This run uses the IHP SG13G2 PDK with a modified .lib file. The gates' delay, capacitance and power values were changed, so the results differ from those of the original IHP SG13G2. The other PDK files (.lef, .gds, wire RC) are unchanged.

**src/rtl/shift_ex_stage.sv**
```systemverilog
// shift_ex_stage: two-entry pipelined execute wrapper around an external
// combinational Shifter. S1 registers the accepted operands and drives the
// Shifter; S2 captures Shift_Out for writeback. Flush clears both stages,
// illegal opcodes are consumed and latch a sticky error flag, and completed
// transfers are counted with a saturating counter.
// Optional build macro: SHIFT_ZFLAG_EN adds out_z (zero result alongside
// out_data) and flag_z (zero flag updated on each output transfer).

module shift_ex_stage #(
   parameter int DW    = 16,
   parameter int CNT_W = 16
) (
   input  logic             clk,
   input  logic             rst_n,
   input  logic             flush,
   input  logic             in_valid,
   output logic             in_ready,
   input  logic [3:0]       in_opcode,
   input  logic [DW-1:0]    in_src,
   input  logic [3:0]       in_imm,
   input  logic [3:0]       in_rd,
   output logic [DW-1:0]    sh_in,
   output logic [3:0]       sh_val,
   output logic             sh_mode,
   input  logic [DW-1:0]    sh_out,
   output logic             out_valid,
   input  logic             out_ready,
   output logic [DW-1:0]    out_data,
   output logic [3:0]       out_rd,
   output logic             err,
   output logic [CNT_W-1:0] op_count
`ifdef SHIFT_ZFLAG_EN
   ,
   output logic             out_z,
   output logic             flag_z
`endif
);

   localparam logic [3:0] OP_SLL = 4'b0100;
   localparam logic [3:0] OP_SRA = 4'b0101;

   logic             s1_valid_q, s1_valid_d;
   logic [DW-1:0]    s1_src_q, s1_src_d;
   logic [3:0]       s1_imm_q, s1_imm_d;
   logic [3:0]       s1_rd_q, s1_rd_d;
   logic             s1_mode_q, s1_mode_d;
   logic             s2_valid_q, s2_valid_d;
   logic [DW-1:0]    out_data_q, out_data_d;
   logic [3:0]       out_rd_q, out_rd_d;
   logic             err_q, err_d;
   logic [CNT_W-1:0] op_count_q, op_count_d;
`ifdef SHIFT_ZFLAG_EN
   logic             out_z_q, out_z_d;
   logic             flag_z_q, flag_z_d;
`endif

   logic s1_adv;
   logic accept;
   logic legal;
   logic xfer;

   // Handshake: S1 may hand off when S2 is empty or draining this cycle.
   always_comb begin
      s1_adv   = s1_valid_q && (!s2_valid_q || out_ready);
      in_ready = !flush && (!s1_valid_q || s1_adv);
      accept   = in_valid && in_ready;
      legal    = (in_opcode == OP_SLL) || (in_opcode == OP_SRA);
      xfer     = s2_valid_q && out_ready;
   end

   // Next-state for both stages, error flag and completion counter.
   always_comb begin
      s1_valid_d = s1_valid_q;
      s1_src_d   = s1_src_q;
      s1_imm_d   = s1_imm_q;
      s1_rd_d    = s1_rd_q;
      s1_mode_d  = s1_mode_q;
      s2_valid_d = s2_valid_q;
      out_data_d = out_data_q;
      out_rd_d   = out_rd_q;
      err_d      = err_q;
      op_count_d = op_count_q;
`ifdef SHIFT_ZFLAG_EN
      out_z_d    = out_z_q;
      flag_z_d   = flag_z_q;
`endif

      if (flush) begin
         s1_valid_d = 1'b0;
         s2_valid_d = 1'b0;
      end else begin
         if (accept && legal) begin
            s1_valid_d = 1'b1;
            s1_src_d   = in_src;
            s1_imm_d   = in_imm;
            s1_rd_d    = in_rd;
            s1_mode_d  = in_opcode[0];
         end else if (s1_adv) begin
            s1_valid_d = 1'b0;
         end

         if (s1_adv) begin
            s2_valid_d = 1'b1;
            out_data_d = sh_out;
            out_rd_d   = s1_rd_q;
`ifdef SHIFT_ZFLAG_EN
            out_z_d    = (sh_out == '0);
`endif
         end else if (xfer) begin
            s2_valid_d = 1'b0;
         end
      end

      // Illegal ops complete the handshake but only leave the sticky flag behind.
      if (accept && !legal) begin
         err_d = 1'b1;
      end

      // A transfer that coincides with flush still reached writeback, so it counts.
      if (xfer) begin
         if (op_count_q != '1) begin
            op_count_d = op_count_q + {{(CNT_W-1){1'b0}}, 1'b1};
         end
`ifdef SHIFT_ZFLAG_EN
         flag_z_d = out_z_q;
`endif
      end
   end

   // State registers with synchronous active-low reset.
   always_ff @(posedge clk) begin
      if (!rst_n) begin
         s1_valid_q <= 1'b0;
         s1_src_q   <= '0;
         s1_imm_q   <= '0;
         s1_rd_q    <= '0;
         s1_mode_q  <= 1'b0;
         s2_valid_q <= 1'b0;
         out_data_q <= '0;
         out_rd_q   <= '0;
         err_q      <= 1'b0;
         op_count_q <= '0;
`ifdef SHIFT_ZFLAG_EN
         out_z_q    <= 1'b0;
         flag_z_q   <= 1'b0;
`endif
      end else begin
         s1_valid_q <= s1_valid_d;
         s1_src_q   <= s1_src_d;
         s1_imm_q   <= s1_imm_d;
         s1_rd_q    <= s1_rd_d;
         s1_mode_q  <= s1_mode_d;
         s2_valid_q <= s2_valid_d;
         out_data_q <= out_data_d;
         out_rd_q   <= out_rd_d;
         err_q      <= err_d;
         op_count_q <= op_count_d;
`ifdef SHIFT_ZFLAG_EN
         out_z_q    <= out_z_d;
         flag_z_q   <= flag_z_d;
`endif
      end
   end

   // Shifter is driven straight from the S1 registers.
   always_comb begin
      sh_in     = s1_src_q;
      sh_val    = s1_imm_q;
      sh_mode   = s1_mode_q;
      out_valid = s2_valid_q;
      out_data  = out_data_q;
      out_rd    = out_rd_q;
      err       = err_q;
      op_count  = op_count_q;
`ifdef SHIFT_ZFLAG_EN
      out_z     = out_z_q;
      flag_z    = flag_z_q;
`endif
   end

endmodule

```
**config.mk**
```make
export PLATFORM = ihp-sg13g2
export DESIGN_NAME = shift_ex_stage
export DESIGN_NICKNAME = d
export VERILOG_FILES = /design/src/rtl/shift_ex_stage.sv
export SDC_FILE = /design/constraint.sdc
export NUM_CORES = 1
export LEC_CHECK = 0
export BUFFER_PORTS_ARGS = -buffer_cell sg13g2_buf_2
export CORE_ASPECT_RATIO = 0.9
export CORE_UTILIZATION = 46
export CTS_CLUSTER_DIAMETER = 60
export DETAILED_ROUTE_END_ITERATION = 8
export GPL_ROUTABILITY_DRIVEN = 1
export LIB_FILES = /design/modified/sg13g2_stdcell_typ_1p20V_25C.lib
export PLACE_DENSITY = 0.81
export SLEW_MARGIN = 30
export SYNTH_ARGS = -nofsm -noshare
export SYNTH_HDL_FRONTEND = slang
export SYNTH_SLANG_ARGS = --single-unit
export TNS_END_PERCENT = 100
```
**constraint.sdc**
```tcl
create_clock -name clk -period 1.6 [get_ports clk]
set_input_delay 0.32 -clock clk [delete_from_list [all_inputs] [get_ports clk]]
set_output_delay 0.32 -clock clk [all_outputs]
set_load 0.005 [all_outputs]
```
**ihp-sg13g2_excerpts/config.mk**
```make
# Excerpt of ihp-sg13g2/config.mk
# The design's config.mk overrides what is set with ?=.
export DONT_USE_CELLS += \
sg13g2_lgcp_1 \
sg13g2_sighold \
sg13g2_slgcp_1 \
sg13g2_dfrbp_2
export IO_PLACER_V ?= Metal2
export IO_PLACER_H ?= Metal3
export MIN_ROUTING_LAYER    ?= Metal2
export MAX_ROUTING_LAYER    ?= Metal5
```
**ihp-sg13g2_excerpts/tech.lef**
```lef
# Excerpt of ihp-sg13g2/lef/sg13g2_tech.lef
LAYER Metal2
  TYPE ROUTING ;
  DIRECTION VERTICAL ;
  PITCH 0.48 ;
  WIDTH 0.20 ;
END Metal2
LAYER Metal3
  TYPE ROUTING ;
  DIRECTION HORIZONTAL ;
  PITCH 0.42 ;
  WIDTH 0.20 ;
END Metal3
LAYER Metal4
  TYPE ROUTING ;
  DIRECTION VERTICAL ;
  PITCH 0.48 ;
  WIDTH 0.20 ;
END Metal4
LAYER Metal5
  TYPE ROUTING ;
  DIRECTION HORIZONTAL ;
  PITCH 0.42 ;
  WIDTH 0.20 ;
END Metal5
# Excerpt of ihp-sg13g2/lef/sg13g2_stdcell.lef
SITE CoreSite
  CLASS CORE ;
  SIZE 0.48 BY 3.78 ;
END CoreSite
```
**ihp-sg13g2_excerpts/setRC.tcl**
```tcl
# Excerpt of ihp-sg13g2/setRC.tcl
# kohm/um and pF/um, for estimates until the routed wires are extracted.
set_layer_rc -layer Metal2 -resistance 2.53519E-03 -capacitance 1.69121E-04
set_layer_rc -layer Metal3 -resistance 1.54329E-03 -capacitance 1.82832E-04
set_layer_rc -layer Metal4 -resistance 6.31424E-04 -capacitance 1.66454E-04
set_layer_rc -layer Metal5 -resistance 6.84051E-04 -capacitance 8.57431E-05
set_wire_rc -signal -resistance 2.07259E-03 -capacitance 1.73072E-04
set_wire_rc -clock -resistance 2.48603E-03 -capacitance 1.44812E-04
```
**ihp-sg13g2_excerpts/modified/cells.lib**
```liberty
/* Modified .lib (not the original IHP SG13G2 values) */
/* Excerpt of the modified library that the flow read. It holds, for a selection of cell families,
   the type with the most total area after synthesis of run 1. Some cells of the worst setup path
   after layout of run 1 are included. Some of that path's arcs have their delay table, with only
   the index points near the path's slews and loads. Of an arc's conditions, only those that set its
   delay on the path are kept. The other tables are samples, cut to their first index points.
   Everything else is left out. */
/* /design/modified/sg13g2_stdcell_typ_1p20V_25C.lib (modified) */
library (sg13g2_stdcell_typ_1p20V_25C) {
  delay_model : table_lookup;
  capacitive_load_unit (1,pf);
  leakage_power_unit : "1pW";
  time_unit : "1ns";
  voltage_unit : "1V";
  nom_voltage : 1.2;
  power_lut_template (POWER_7x7ds1) {
    variable_1 : input_transition_time;
    variable_2 : total_output_net_capacitance;
  }
  lu_table_template (TIMING_DELAY_7x7ds1) {
    variable_1 : input_net_transition;
    variable_2 : total_output_net_capacitance;
  }
  power_lut_template (passive_POWER_7x1ds1) {
    variable_1 : input_transition_time;
  }
  cell (sg13g2_a21oi_1) {
    area : 9.072;
    cell_leakage_power : 132.793;
    pin (Y) {
      direction : "output";
      function : "!((A1*A2)+B1)";
      timing () {
        related_pin : "A1";
        timing_sense : negative_unate;
        timing_type : combinational;
        cell_rise (TIMING_DELAY_7x7ds1) {
          index_1 ("0.0186, 0.0966, 0.174");
          index_2 ("0.001, 0.0234, 0.039");
          values ( \
            "0.0853766, 0.325239, 0.4891", \
            "0.132219, 0.384315, 0.548947", \
            "0.157861, 0.433983, 0.600709" \
          );
        }
      }
      internal_power () {
        related_pin : "B1";
        rise_power (POWER_7x7ds1) {
          index_1 ("0.0186, 0.0966, 0.174");
          index_2 ("0.001, 0.0234, 0.039");
          values ( \
            "0.00200635, 0.00240666, 0.00236973", \
            "0.00195317, 0.00218401, 0.00222698", \
            "0.00209094, 0.00211552, 0.00216876" \
          );
        }
      }
    }
    pin (A1) {
      direction : "input";
      capacitance : 0.00289336;
    }
    pin (A2) {
      direction : "input";
      capacitance : 0.00292751;
    }
    pin (B1) {
      direction : "input";
      capacitance : 0.00276316;
    }
  }
  cell (sg13g2_and2_1) {
    area : 9.072;
    cell_leakage_power : 119.721;
    pin (X) {
      direction : "output";
      function : "(A*B)";
    }
    pin (A) {
      direction : "input";
      capacitance : 0.0022883;
    }
    pin (B) {
      direction : "input";
      capacitance : 0.00228251;
    }
  }
  cell (sg13g2_and4_1) {
    area : 14.5152;
    pin (X) {
      direction : "output";
      function : "(A*B*C*D)";
      timing () {
        related_pin : "A";
        timing_sense : positive_unate;
        timing_type : combinational;
        cell_rise (TIMING_DELAY_7x7ds1) {
          index_1 ("0.3294, 0.6408");
          index_2 ("0.001, 0.0234, 0.039");
          values ( \
            "0.213732, 0.303676, 0.351538", \
            "0.268918, 0.365484, 0.413266" \
          );
        }
      }
    }
    pin (A) {
      direction : "input";
      capacitance : 0.00213279;
    }
    pin (B) {
      direction : "input";
      capacitance : 0.00224621;
    }
    pin (C) {
      direction : "input";
      capacitance : 0.00224207;
    }
    pin (D) {
      direction : "input";
      capacitance : 0.00224924;
    }
  }
  cell (sg13g2_buf_1) {
    area : 7.2576;
    cell_leakage_power : 133.484;
    pin (X) {
      direction : "output";
      function : "A";
    }
    pin (A) {
      direction : "input";
      capacitance : 0.00158437;
    }
  }
  cell (sg13g2_buf_2) {
    area : 9.072;
    pin (X) {
      direction : "output";
      function : "A";
      timing () {
        related_pin : "A";
        timing_sense : positive_unate;
        timing_type : combinational;
        cell_fall (TIMING_DELAY_7x7ds1) {
          index_1 ("0.174, 0.3294");
          index_2 ("0.001, 0.0468");
          values ( \
            "0.232669, 0.356941", \
            "0.297281, 0.430689" \
          );
        }
      }
    }
    pin (A) {
      direction : "input";
      capacitance : 0.00183348;
    }
  }
  cell (sg13g2_dfrbpq_1) {
    area : 48.9888;
    cell_leakage_power : 638.145;
    pin (Q) {
      direction : "output";
      function : "IQ";
    }
    pin (CLK) {
      direction : "input";
      capacitance : 0.00204956;
      internal_power () {
        rise_power (passive_POWER_7x1ds1) {
          index_1 ("0.0186, 0.0966, 0.174");
          values ( \
            "0.0113782, 0.0109803, 0.0110075" \
          );
        }
      }
    }
    pin (D) {
      direction : "input";
      capacitance : 0.00105052;
    }
    pin (RESET_B) {
      direction : "input";
      capacitance : 0.00376413;
    }
    ff (IQ,IQN) {
      clear : "RESET_B'";
      clocked_on : "CLK";
      next_state : "D";
    }
  }
  cell (sg13g2_dfrbpq_2) {
    area : 50.8032;
    pin (Q) {
      direction : "output";
      function : "IQ";
      timing () {
        related_pin : "CLK";
        timing_sense : non_unate;
        timing_type : rising_edge;
        cell_rise (TIMING_DELAY_7x7ds1) {
          index_1 ("0.0186, 0.0966");
          index_2 ("0.001, 0.0468, 0.078");
          values ( \
            "0.246194, 0.35169, 0.415722", \
            "0.301391, 0.406874, 0.470857" \
          );
        }
      }
    }
    pin (CLK) {
      direction : "input";
      capacitance : 0.0020565;
    }
    pin (D) {
      direction : "input";
      capacitance : 0.00105323;
    }
    pin (RESET_B) {
      direction : "input";
      capacitance : 0.00379673;
    }
    ff (IQ,IQN) {
      clear : "RESET_B'";
      clocked_on : "CLK";
      next_state : "D";
    }
  }
  cell (sg13g2_inv_1) {
    area : 5.4432;
    cell_leakage_power : 63.0032;
    pin (Y) {
      direction : "output";
      function : "!(A)";
      timing () {
        related_pin : "A";
        timing_sense : negative_unate;
        timing_type : combinational;
        cell_rise (TIMING_DELAY_7x7ds1) {
          index_1 ("0.0186, 0.0966");
          index_2 ("0.001, 0.0234");
          values ( \
            "0.041335, 0.170643", \
            "0.0800651, 0.256032" \
          );
        }
      }
    }
    pin (A) {
      direction : "input";
      capacitance : 0.00217926;
    }
  }
  cell (sg13g2_mux2_1) {
    area : 18.144;
    cell_leakage_power : 349.801;
    pin (X) {
      direction : "output";
      function : "(!S*A0)+(S*A1)";
      timing () {
        related_pin : "S";
        timing_sense : negative_unate;
        timing_type : combinational;
        when : "(A0 * !A1)";
        cell_fall (TIMING_DELAY_7x7ds1) {
          index_1 ("0.0186, 0.0966");
          index_2 ("0.001, 0.0234");
          values ( \
            "0.170487, 0.251761", \
            "0.21155, 0.292736" \
          );
        }
      }
    }
    pin (A0) {
      direction : "input";
      capacitance : 0.00272494;
    }
    pin (A1) {
      direction : "input";
      capacitance : 0.00282692;
    }
    pin (S) {
      direction : "input";
      capacitance : 0.0049493;
    }
  }
  cell (sg13g2_nand2_1) {
    area : 7.2576;
    cell_leakage_power : 65.8089;
    pin (Y) {
      direction : "output";
      function : "!(A*B)";
      internal_power () {
        related_pin : "B";
        rise_power (POWER_7x7ds1) {
          index_1 ("0.0186, 0.0966, 0.174");
          index_2 ("0.001, 0.0234");
          values ( \
            "0.00159206, 0.00171248", \
            "0.00146756, 0.00160138", \
            "0.00156251, 0.00155105" \
          );
        }
      }
    }
    pin (A) {
      direction : "input";
      capacitance : 0.00227988;
    }
    pin (B) {
      direction : "input";
      capacitance : 0.00235271;
    }
  }
  cell (sg13g2_nand3_1) {
    area : 9.072;
    pin (Y) {
      direction : "output";
      function : "!(A*B*C)";
      timing () {
        related_pin : "B";
        timing_sense : negative_unate;
        timing_type : combinational;
        cell_fall (TIMING_DELAY_7x7ds1) {
          index_1 ("0.0186, 0.0966, 0.174, 0.3294");
          index_2 ("0.001, 0.0234");
          values ( \
            "0.0874363, 0.309375", \
            "0.130053, 0.365827", \
            "0.158157, 0.417562", \
            "0.196049, 0.505984" \
          );
        }
      }
    }
    pin (A) {
      direction : "input";
      capacitance : 0.00227502;
    }
    pin (B) {
      direction : "input";
      capacitance : 0.0023775;
    }
    pin (C) {
      direction : "input";
      capacitance : 0.00235354;
    }
  }
  cell (sg13g2_nor2_1) {
    area : 7.2576;
    cell_leakage_power : 94.5328;
    pin (Y) {
      direction : "output";
      function : "!(A+B)";
    }
    pin (A) {
      direction : "input";
      capacitance : 0.00282783;
    }
    pin (B) {
      direction : "input";
      capacitance : 0.00271473;
    }
  }
  cell (sg13g2_nor4_2) {
    area : 21.7728;
    pin (Y) {
      direction : "output";
      function : "!(A+B+C+D)";
      timing () {
        related_pin : "B";
        timing_sense : negative_unate;
        timing_type : combinational;
        cell_rise (TIMING_DELAY_7x7ds1) {
          index_1 ("0.0186, 0.0966, 0.174");
          index_2 ("0.001, 0.0468");
          values ( \
            "0.165987, 0.594686", \
            "0.205564, 0.636336", \
            "0.231323, 0.669462" \
          );
        }
      }
    }
    pin (A) {
      direction : "input";
      capacitance : 0.00535576;
    }
    pin (B) {
      direction : "input";
      capacitance : 0.00531696;
    }
    pin (C) {
      direction : "input";
      capacitance : 0.00527502;
    }
    pin (D) {
      direction : "input";
      capacitance : 0.00514659;
    }
  }
  cell (sg13g2_o21ai_1) {
    area : 9.072;
    cell_leakage_power : 121.574;
    pin (Y) {
      direction : "output";
      function : "!((A1+A2)*B1)";
      timing () {
        related_pin : "A1";
        timing_sense : negative_unate;
        timing_type : combinational;
        cell_rise (TIMING_DELAY_7x7ds1) {
          index_1 ("0.0186, 0.0966");
          index_2 ("0.001, 0.0234");
          values ( \
            "0.130341, 0.436073", \
            "0.185929, 0.499262" \
          );
        }
      }
    }
    pin (A1) {
      direction : "input";
      capacitance : 0.00266352;
    }
    pin (A2) {
      direction : "input";
      capacitance : 0.00263907;
    }
    pin (B1) {
      direction : "input";
      capacitance : 0.00253561;
    }
  }
  cell (sg13g2_tiehi) {
    area : 7.2576;
    cell_leakage_power : 42.3883;
    pin (L_HI) {
      direction : "output";
      function : "1";
    }
  }
}
```
Results with the modified .lib:
# --- Cells and area after synthesis of run 1, for the excerpt's cell types ---
synth_cell_usage:
  columns: ["cell_type", "count", "area_um2"]
  rows:
  - ["dfrbpq_1", 64, 3135.3]
  - ["nand2_1", 50, 362.9]
  - ["nand3_1", 33, 299.4]
  - ["a21oi_1", 29, 263.1]
  - ["o21ai_1", 29, 263.1]
  - ["buf_1", 17, 123.4]
  - ["mux2_1", 6, 108.9]
  - ["nor2_1", 14, 101.6]
  - ["and2_1", 5, 45.4]
  - ["and4_1", 3, 43.5]
  - ["inv_1", 8, 43.5]
  - ["nor4_2", 2, 43.5]
  - ["buf_2", 3, 27.2]
  - ["tiehi", 1, 7.3]
  - ["types not in the excerpt (9)", 51, 504.4]
  - ["all cells", 315, 5372.4]

# --- Cell delays on the worst setup path of the routed design of run 1 ---
# Loads are pin plus wire capacitance. Wire resistance can move a delay away from a plain table lookup.
layout_path_start:
  path_kind: "reg-to-reg"
  launch_clk_at_ns: 0.6119
layout_path_arcs:
  columns: ["cell_type", "arc", "edge_in_out", "input_wire_delay_ns", "input_slew_ns", "load_cap_pF", "arc_delay_ns"]
  rows:
  - ["dfrbpq_2", "CLK -> Q", "rise -> rise", 0.0000, 0.0687, 0.0086, 0.2993]
  - ["buf_1", "A -> X", "rise -> rise", 0.0000, 0.0477, 0.0131, 0.1874]
  - ["nand3_1", "B -> Y", "rise -> fall", 0.0003, 0.1187, 0.0148, 0.2868]
  - ["buf_2", "A -> X", "fall -> fall", 0.0002, 0.2452, 0.0119, 0.2927]
  - ["nor4_2", "B -> Y", "fall -> rise", 0.0002, 0.0746, 0.0201, 0.3735]
  - ["and4_1", "A -> X", "rise -> rise", 0.0002, 0.3548, 0.0157, 0.2775]
  - ["mux2_1", "S -> X", "rise -> fall", 0.0002, 0.0956, 0.0024, 0.2161]
layout_path_end:
  arrival_ns: 2.5464
  required_time_ns: 2.0496
  setup_slack_ns: -0.4967

Results with the modified .lib:
==> results of run 1 <==
==> critical path, stage by stage, from the launching register on <==
cell      delay [ns]
dfrbpq_2        0.30
buf_1           0.19
nand3_1         0.29
buf_2           0.29
nor4_2          0.37
and4_1          0.28
mux2_1          0.22
==> through the flow <==
stage               std cells  utilization [%]  setup TNS [ns]  cell area, um2  power (uW)
finish                    630             82.1          -14.02            9140        3510
floorplan                 378                -          -0.145            5840        2310
global placement          545             65.3          -11.48            7270        2370
CTS                       602             77.8           -9.75            8660        3510
global route              630             82.1          -25.67            9140        3630
detailed placement        545             65.3          -16.15            7270        2380
==> layer usage <==
layer   global-route usage (%)  vias up
Metal5                       0        -
Metal4                   0.436        2
Metal3                    12.9      131
Metal2                    23.8     1490
Metal1                       -     1692
==> where the power goes <==
part	internal, uW	switching [uW]
registers	2220	3.01
clock network	763	379
logic	78.2	70.8
==> worst max path at each step <==
stage | end | start
detailed placement | op_count[15] | out_ready
floorplan | op_count[11] | op_count[4]
global placement | sh_in[11] | out_ready
finish | op_count[11] | out_valid
CTS | in_ready | out_valid
global route | op_count[13] | out_valid
==> layout by cell type (no fill, tap or decap), drive strengths merged <==
cell | synthesis | final
a21o | 1 | 1
a21oi | 29 | 29
and2 | 5 | 5
and3 | 2 | 2
and4 | 3 | 3
buf | 20 | 256
dfrbpq | 64 | 64
dlygate4sd3 | 0 | 16
inv | 8 | 8
mux2 | 6 | 6
nand2 | 50 | 50
nand2b | 21 | 21
nand3 | 33 | 33
nand3b | 1 | 1
nand4 | 9 | 9
nor2 | 14 | 14
nor2b | 7 | 7
nor3 | 8 | 8
nor4 | 4 | 4
o21ai | 29 | 29
tiehi | 1 | 64
==> flip-flops by register name (all words and copies together), names as in the netlist <==
| signal | cells |
|---|---|
| op_count | 16 |
| out_data | 16 |
| sh_in | 16 |
| out_rd | 4 |
| s1_rd_q | 4 |
| sh_val | 4 |
| err | 1 |
| out_valid | 1 |
| s1_valid_q | 1 |
| sh_mode | 1 |
==> what timing repair did <==
item	in CTS	in global routing
hold buffers	6	10
resized for setup	79	21
hold endpoints to repair	6	10
setup endpoints to repair	74	81
pin swaps	59	15
setup buffers	22	21
==> logic make-up after synthesis <==
logic type / Yosys count / synth area share, %
buf+inv: 28 / 3.61
flops: 64 / 58.4
simple gates: 157 / 25.8
mux: 6 / 2.03
other cells: 1 / 0.135
compound gates: 59 / 10.0
==> area by class of cell <==
class	count	area (um2)	area share (%)
repair buffers	242	2840	31.1
flip-flops and latches	64	3160	34.6
inverters	8	43.5	0.476
tie cells	64	464	5.08
clock buffers	30	486	5.32
multi-input cells	222	2140	23.5
==> results by group, run 1 <==
Setup path
  – Startpoint types: register
  – CP arrival: 2.55 ns
  – Setup CP Type: register to register
  – CP Data Required Time: 2.05 ns
  – Beginning of the worst register-to-register path: out_valid
  – Max FO, Critical Path: 3
  – Worst-case reg-to-reg path depth: 6
  – Worst R2R Setup Slack: -0.50 ns
  – CP endpoint kind: register
  – Capture instance of the worst register-to-register path: op_count[11]

Floorplanning
  – Die area: 20500 um2
  – Die Y: 138 um
  – Top Ports: 109
  – Die Wd: 149 um
  – Initial core utilization: 48.3%
  – Core Footprint: 11100 um2
  – # rows: 26
  – Tap cell instance count: 0

Route
  – Metal2 WL: 8050 um
  – DR WL Metal4: 961 um
  – Routed vias/inst: 5.26
  – Drc violations: 0
  – DRT Pass-1 Iters: 4
  – Routed len/inst: 23.2 um
  – Routed WL: 14600 um
  – DR iter-0 viols: 250
  – Final ANT Viol Nets: 0
  – Total number of vias: 3315
  – Wire length on Metal3: 5570 um

Timing
  – Fin Hold WS: 0.0384 ns
  – RSZ-0062 raised after global routing: true
  – Clock skew: 0.00628 ns
  – Max-fanout violation count: 1
  – Final worst path period share: 131%
  – F_max: 477 MHz
  – Worst-Margin Slew: 0.355 ns
  – Fin crit period: 2.10 ns
  – Final hold viol count: 0
  – Fin worst setup slack: -0.497 ns
  – Endpoints failing setup: 70
  – Rel. slew slack: 85.9%
  – Final Max Slew Viols: 0

Synthesis
  – Area share of the largest cell type after synthesis: 58.4%
  – Most numerous cell in the Yosys netlist: dfrbpq_1
  – Top cells by area, synth: dfrbpq_1, nand2_1, nand3_1
  – Cell taking the most area after synthesis: dfrbpq_1
  – Ys flop type: dfrbpq_1
  – Commonest cells in the synthesized netlist: dfrbpq_1, nand2_1, nand3_1
  – Syn Std Cell Area: 5370 um2
  – #FFs+latches synth: 64
  – Ys Warns: 1
  – Mapped Cells: 315
  – Syn_area_per_cell: 17.1 um2
  – Distinct cells, synth: 23
  – Post-synthesis sequential area ratio: 58.4%

GRT
  – Vias in the first global route: 3176
  – Initial antenna violation count: 0
  – GRT Total Usage: 9.01%
  – First-pass GRT wire length: 20800 um
  – Grt total ovfl: 0
  – Largest net degree at the start of global routing: 17

Place
  – GP Congestion: 0.531
  – Pre-CTS setup slack: -0.403 ns
  – IO Port Bufs: 108
  – Post-DP HPWL: 9720 um

Clocking
  – Clk Latency, worst-skew pair: 0.61 ns
  – Clk Tree Root Cell: buf_4
  – H-tree depth: 4
  – Bufs on Longest Clock Path: 2
  – CTS buffer count: 17
  – Sink Count: 64
  – CTS tree: built
  – Worst-path clk slew: 0.07 ns

Hold path
  – WHS Endpoint: sh_val[3]
  – Worst min-delay path class: primary input to register
  – Worst Hold Launch: in_imm[3]
  – Cell depth of the worst min-delay path: 3

Power
  – Power Density: 384 nW/um2
  – Peak supply drop: 7.00 mV
  – Leakage power: 0.215 uW

Final layout
  – Share of layout cells above drive strength 1: 32.5%
  – Post-layout nets: 668
  – Fillcell total: 422
  – Antenna cells: 0
  – Area Growth Syn to Fin: 70.1%

Outcome
  – Failing checks: max-fanout violations, negative setup slack
  – Outcome: finished with violations

Job
  – MaxCap Viol Count: 0
Note: power is estimated with default switching activity, not from simulation.
==> inputs of run 2 (changes only) <==
Settings changed: CELL_PAD_IN_SITES_DETAIL_PLACEMENT set to 0, CELL_PAD_IN_SITES_GLOBAL_PLACEMENT set to 2, CORE_UTILIZATION 46 to 29, SKIP_CTS_REPAIR_TIMING set to 1.
Results with the modified .lib:
==> results by group, run 2 (synthesis results as in run 1) <==
Outcome
  – Outcome: finished with violations (unchanged)
  – Failing checks: max-fanout violations, negative setup slack (unchanged)

Setup path
  – Top Family by Delay on Critical Path: simple AND/OR/NAND/NOR gates (unchanged)
  – CP Data Required Time: 1.94 ns (was 2.05 ns)
  – CP endpoint kind: register (unchanged)
  – CP peak stage delay: 0.51 ns (was 0.37 ns)
  – Crit path max-delay cell type: nor4_2 (unchanged)
  – Setup CP Type: register to register (unchanged)
  – Startpoint types: register (unchanged)
  – CP arrival: 2.25 ns (was 2.55 ns)
  – Max FO, Critical Path: 7 (was 3)
  – CP Cell Sequence: nand4_1 -> nor4_2 -> buf_1 -> o21ai_1 -> nor2b_1 (was buf_1 -> nand3_1 -> buf_2 -> nor4_2 -> and4_1 -> mux2_1)
  – WP buf/inv: 1 (was 2)

Route
  – Final ANT Viol Nets: 0 (unchanged)
  – Drc violations: 0 (unchanged)
  – DR iter-0 viols: 78 (was 250)
  – Routed WL: 12500 um (was 14600 um)
  – DRT Pass-1 Iters: 4 (unchanged)
  – Total number of vias: 2887 (was 3315)
  – Routed len/inst: 21.1 um (was 23.2 um)
  – Routed vias/inst: 4.86 (was 5.26)

GRT
  – GRT Max-Usage Layer: Metal2 (unchanged)
  – Metal2 Track Usage GR: 14.2% (was 23.8%)
  – Vias in the first global route: 2881 (was 3176)
  – Metal4 GRT Util: 0% (was 0.436%)
  – GRT Total Usage: 5.68% (was 9.01%)
  – First-pass GRT wire length: 18500 um (was 20800 um)
  – Largest net degree at the start of global routing: 17 (unchanged)
  – Grt total ovfl: 0 (unchanged)
  – Metal3 Use GR: 9.06% (was 12.9%)
  – Initial antenna violation count: 0 (unchanged)

Timing
  – Rel. slew slack: 80.3% (was 85.9%)
  – Max-fanout violation count: 1 (unchanged)
  – Fin crit period: 1.91 ns (was 2.10 ns)
  – Clock skew: 0.00428 ns (was 0.00628 ns)
  – Endpoints failing setup: 55 (was 70)
  – Worst-Margin Slew: 0.494 ns (was 0.355 ns)
  – Fin worst setup slack: -0.313 ns (was -0.497 ns)
  – Final hold viol count: 0 (unchanged)
  – TNS Setup: -7.73 ns (was -14.02 ns)
  – F_max: 523 MHz (was 477 MHz)
  – Final worst path period share: 120% (was 131%)
  – Final Max Slew Viols: 0 (unchanged)
  – RSZ-0062 raised after global routing: true (unchanged)

Floorplanning
  – Die area: 29300 um2 (was 20500 um2)
  – # rows: 33 (was 26)
  – Tap cell instance count: 0 (unchanged)
  – Die Wd: 178 um (was 149 um)
  – Top Ports: 109 (unchanged)
  – Die Y: 164 um (was 138 um)
  – Core Footprint: 17800 um2 (was 11100 um2)
  – Initial core utilization: 30.1% (was 48.3%)

Final layout
  – Cell area after layout: 8760 um2 (was 9140 um2)
  – Storage element area: 3150 um2 (was 3160 um2)
  – Area Growth Syn to Fin: 63.1% (was 70.1%)
  – Post-layout nets: 630 (was 668)
  – Multi-input gate area: 2070 um2 (was 2140 um2)
  – Share of layout cells above drive strength 1: 29.6% (was 32.5%)
  – Antenna cells: 0 (unchanged)
  – Fillcell total: 1070 (was 422)
  – Most common cell after layout, fill and taps aside: buf_2 (unchanged)
  – Most frequent cells in the layout: buf_2, buf_1, tiehi (unchanged)

Clocking
  – Clk Tree Root Cell: buf_8 (was buf_4)
  – Bufs on Longest Clock Path: 2 (unchanged)
  – H-tree depth: 4 (unchanged)
  – CTS tree: built (unchanged)
  – Sink Count: 64 (unchanged)
  – Worst-path clk slew: 0.06 ns (was 0.07 ns)
  – Clk Latency, worst-skew pair: 0.53 ns (was 0.61 ns)
  – CTS buffer count: 17 (unchanged)

Power
  – Peak supply drop: 4.44 mV (was 7.00 mV)
  – Leakage power: 0.514 uW (was 0.215 uW)
  – Power Total: 4280 uW (was 3510 uW)
  – Power Density: 489 nW/um2 (was 384 nW/um2)

Job
  – MaxCap Viol Count: 0 (unchanged)

Place
  – IO Port Bufs: 108 (unchanged)
  – Post-DP HPWL: 9630 um (was 9720 um)
  – Placed inst area: 7230 um2 (was 7270 um2)
  – GP Congestion: 0.498 (was 0.531)

Hold path
  – Worst min-delay path class: primary input to register (unchanged)
## run 2: layout make-up
cell class / count / area share (%)
Sequential cell: 64 / 36.0
Timing Repair Buffer: 204 / 24.8
Multi-Input combinational cell: 222 / 23.6
Clock buffer: 32 / 9.79
Tie cell: 64 / 5.30
Inverter: 8 / 0.497
## run 2: worst reg2reg max path, stage delays in order (launching register included)
cell and delay, ns:
dfrbpq_1 0.35, nand4_1 0.27, nor4_2 0.51, buf_1 0.34
o21ai_1 0.15, nor2b_1 0.10
## run 2: routing by layer
metal   routed length, um  share of wire [%]
Metal2               7030                 56
Metal3               5440                 43
Metal4                 66               0.53
Metal5                  0                  0
## run 2: through the flow
stage	worst slack [ns]	util, %	cells	hold WS (ns)
2_1_floorplan	-0.0548	-	378	0.425
3_3_place_gp	-0.367	40.5	541	0.445
3_5_place_dp	-0.451	40.5	541	0.455
4_1_cts	-0.396	45.3	573	0.0776
5_1_grt	-0.452	49.1	594	0.0658
6_report	-0.313	49.1	594	0.0986
## run 2: power breakdown
group / internal, uW / total (uW) / switching [uW]
clock network: 1440 / 1930 / 489
registers: 2220 / 2230 / 2.78
logic: 57.8 / 120 / 62.1
total: 3730 / 4280 / 554
## run 2: path summary, 6_finish.rpt
path | endpoint | from | slack [ns] | cells after the start
max reg2reg | op_count[12] | op_count[6] | -0.31 | 5
min | sh_in[0] | in_src[0] | 0.1 | 3
min reg2reg | sh_in[13] | sh_in[13] | 0.47 | 2
max | op_count[12] | op_count[6] | -0.31 | 5
==> inputs of run 3 (changes only) <==
Settings changed: CTS_CLUSTER_DIAMETER 60 to 80, SKIP_CTS_REPAIR_TIMING 1 to unset.
Results with the modified .lib:
==> results by group, run 3 (synthesis results as in run 1) <==
Power
  – Peak supply drop: 4.43 mV (was 4.44 mV)
  – Leakage power: 0.511 uW (was 0.514 uW)
  – Power Density: 465 nW/um2 (was 489 nW/um2)

Clocking
  – CTS tree: built (unchanged)
  – Sink Count: 64 (unchanged)
  – Clk Tree Root Cell: buf_8 (unchanged)
  – Clk Latency, worst-skew pair: 0.53 ns (about the same)
  – Bufs on Longest Clock Path: 2 (unchanged)
  – H-tree depth: 4 (unchanged)
  – Worst-path clk slew: 0.06 ns (about the same)
  – CTS buffer count: 17 (unchanged)
  – Hold Buf Count CTS: 0

Setup path
  – Startpoint types: register (unchanged)
  – CP peak stage delay: 0.30 ns (was 0.51 ns)
  – Setup CP Type: register to output port (was register to register)
  – CP Cell Sequence: nand3b_1 -> buf_1 -> nor2b_2 -> buf_2 (was nand4_1 -> nor4_2 -> buf_1 -> o21ai_1 -> nor2b_1)
  – CP arrival: 1.54 ns (was 2.25 ns)
  – CP Data Required Time: 1.28 ns (was 1.94 ns)
  – Beginning of the worst register-to-register path: op_count[3] (was op_count[6])
  – CP endpoint kind: output port (was register)
  – Crit path max-delay cell type: dfrbpq_2 (was nor4_2)
  – Critical Path Start: s1_valid_q (was op_count[6])
  – Max FO, Critical Path: 2 (was 7)

Route
  – DRT Pass-1 Iters: 4 (unchanged)
  – Routed vias/inst: 4.84 (was 4.86)
  – Routed len/inst: 21.5 um (was 21.1 um)
  – Drc violations: 0 (unchanged)
  – Routed WL: 12900 um (was 12500 um)
  – Total number of vias: 2896 (was 2887)
  – Final ANT Viol Nets: 0 (unchanged)
  – DR iter-0 viols: 106 (was 78)

Final layout
  – Most frequent cells in the layout: buf_2, buf_1, tiehi (unchanged)
  – Area Growth Syn to Fin: 71.4% (was 63.1%)
  – Most common cell after layout, fill and taps aside: buf_2 (unchanged)
  – Post-layout nets: 634 (was 630)
  – Cell area after layout: 9210 um2 (was 8760 um2)
  – Share of layout cells above drive strength 1: 35.8% (was 29.6%)
  – Antenna cells: 0 (unchanged)
  – Post-Layout Cell Count: 598 (was 594)

Timing
  – RSZ-0062 raised after global routing: true (unchanged)
  – Rel. slew slack: 87.0% (was 80.3%)
  – TNS Setup: -4.94 ns (was -7.73 ns)
  – Final hold viol count: 0 (unchanged)
  – F_max: 537 MHz (was 523 MHz)
  – Clock skew: 0.00448 ns (was 0.00428 ns)
  – Endpoints failing setup: 60 (was 55)
  – Fin crit period: 1.86 ns (was 1.91 ns)
  – Final worst path period share: 116% (was 120%)
  – Final Max Slew Viols: 0 (unchanged)
  – Fin worst setup slack: -0.264 ns (was -0.313 ns)
  – Worst-Margin Slew: 0.326 ns (was 0.494 ns)
  – Max-fanout violation count: 1 (unchanged)

Floorplanning
  – Top Ports: 109 (unchanged)
  – Initial core utilization: 30.1% (unchanged)
  – Die Y: 164 um (unchanged)
  – # rows: 33 (unchanged)
  – Tap cell instance count: 0 (unchanged)
  – Die Wd: 178 um (unchanged)
  – Die area: 29300 um2 (unchanged)
  – Core Footprint: 17800 um2 (unchanged)

GRT
  – GRT Total Usage: 5.91% (was 5.68%)
  – First-pass GRT wire length: 19300 um (was 18500 um)
  – Vias in the first global route: 2969 (was 2881)
  – Initial antenna violation count: 0 (unchanged)
  – Largest net degree at the start of global routing: 17 (unchanged)
  – Grt total ovfl: 0 (unchanged)

Place
  – Placed inst area: 7230 um2 (unchanged)
  – Cell Count Post-Placement: 541 (unchanged)
  – IO Port Bufs: 108 (unchanged)
  – GP Congestion: 0.498 (unchanged)
  – Post-DP HPWL: 9630 um (unchanged)

Hold path
  – Worst Hold Launch: sh_out[3] (was in_src[0])
  – Worst min-delay path class: primary input to register (unchanged)

Outcome
  – Outcome: finished with violations (unchanged)
  – Failing checks: max-fanout violations, negative setup slack (unchanged)

Job
  – MaxCap Viol Count: 0 (unchanged)
## run 3: cell count changes in the layout (fill, tap and decap cells not counted), moves of 5 or more
cell | before | now
a21oi_1 | 28 | 21
nor3_1 | 7 | 1
nand2_1 | 49 | 40
buf_1 | 77 | 71
nor3_2 | 1 | 7
a21oi_2 | 1 | 8
nand2_2 | 1 | 10
buf_16 | 20 | 25
buf_8 | 21 | 27
## run 3: cell type report
class	instances	area, um2
fillers	1031	8630
flip-flops and latches	64	3160
repair buffers	208	2490
multi-input cells	222	2190
clock buffers	32	858
tie cells	64	464
inverters	8	49.0
## run 3: metal layers
metal   part of all wire, %  wire [um]  up-vias  GRT usage, %
Metal1                    -          -     1621             -
Metal2                   57       7280     1256          15.0
Metal3                   43       5490       19          9.24
Metal4                 0.68         88        0             0
Metal5                    0          0        -             0
## run 3: final timing paths
| check | endpoint | cells after the start | slack, ns |
|---|---|---|---|
| worst max-delay path | in_ready | 4 | -0.26 |
| worst min-delay path | out_data[3] | 3 | 0.11 |
| worst max register to register | op_count[0] | 6 | -0.20 |
| worst min register to register | s1_rd_q[0] | 2 | 0.48 |
## run 3: critical path, delay by kind of cell, from the launching register on
family        cells  cell delay (ns)
flops             1             0.30
buf+inv           2             0.39
simple gates      2             0.33
## run 3: what timing repair did
action	in CTS	in global routing
setup endpoints to repair	64	77
setup buffers	15	14
pin swaps	60	25
hold endpoints to repair	0	0
gates resized for setup	52	63
## run 3: metrics by stage
stage          total power (uW)  utilization [%]  worst slack, ns  hold slack [ns]
2_1_floorplan              2310                -          -0.0548            0.425
3_3_place_gp               2380             40.5           -0.367            0.445
3_5_place_dp               2380             40.5           -0.451            0.455
4_1_cts                    4330             48.4           -0.300           0.0844
5_1_grt                    4440             51.6           -0.393           0.0747
6_report                   4280             51.6           -0.264            0.110
## run 3: where the power goes
group	switching [uW]	internal, uW	total, uW
Clock	490	1440	1930
Sequential	2.89	2230	2230
Combinational	64.5	58.0	123
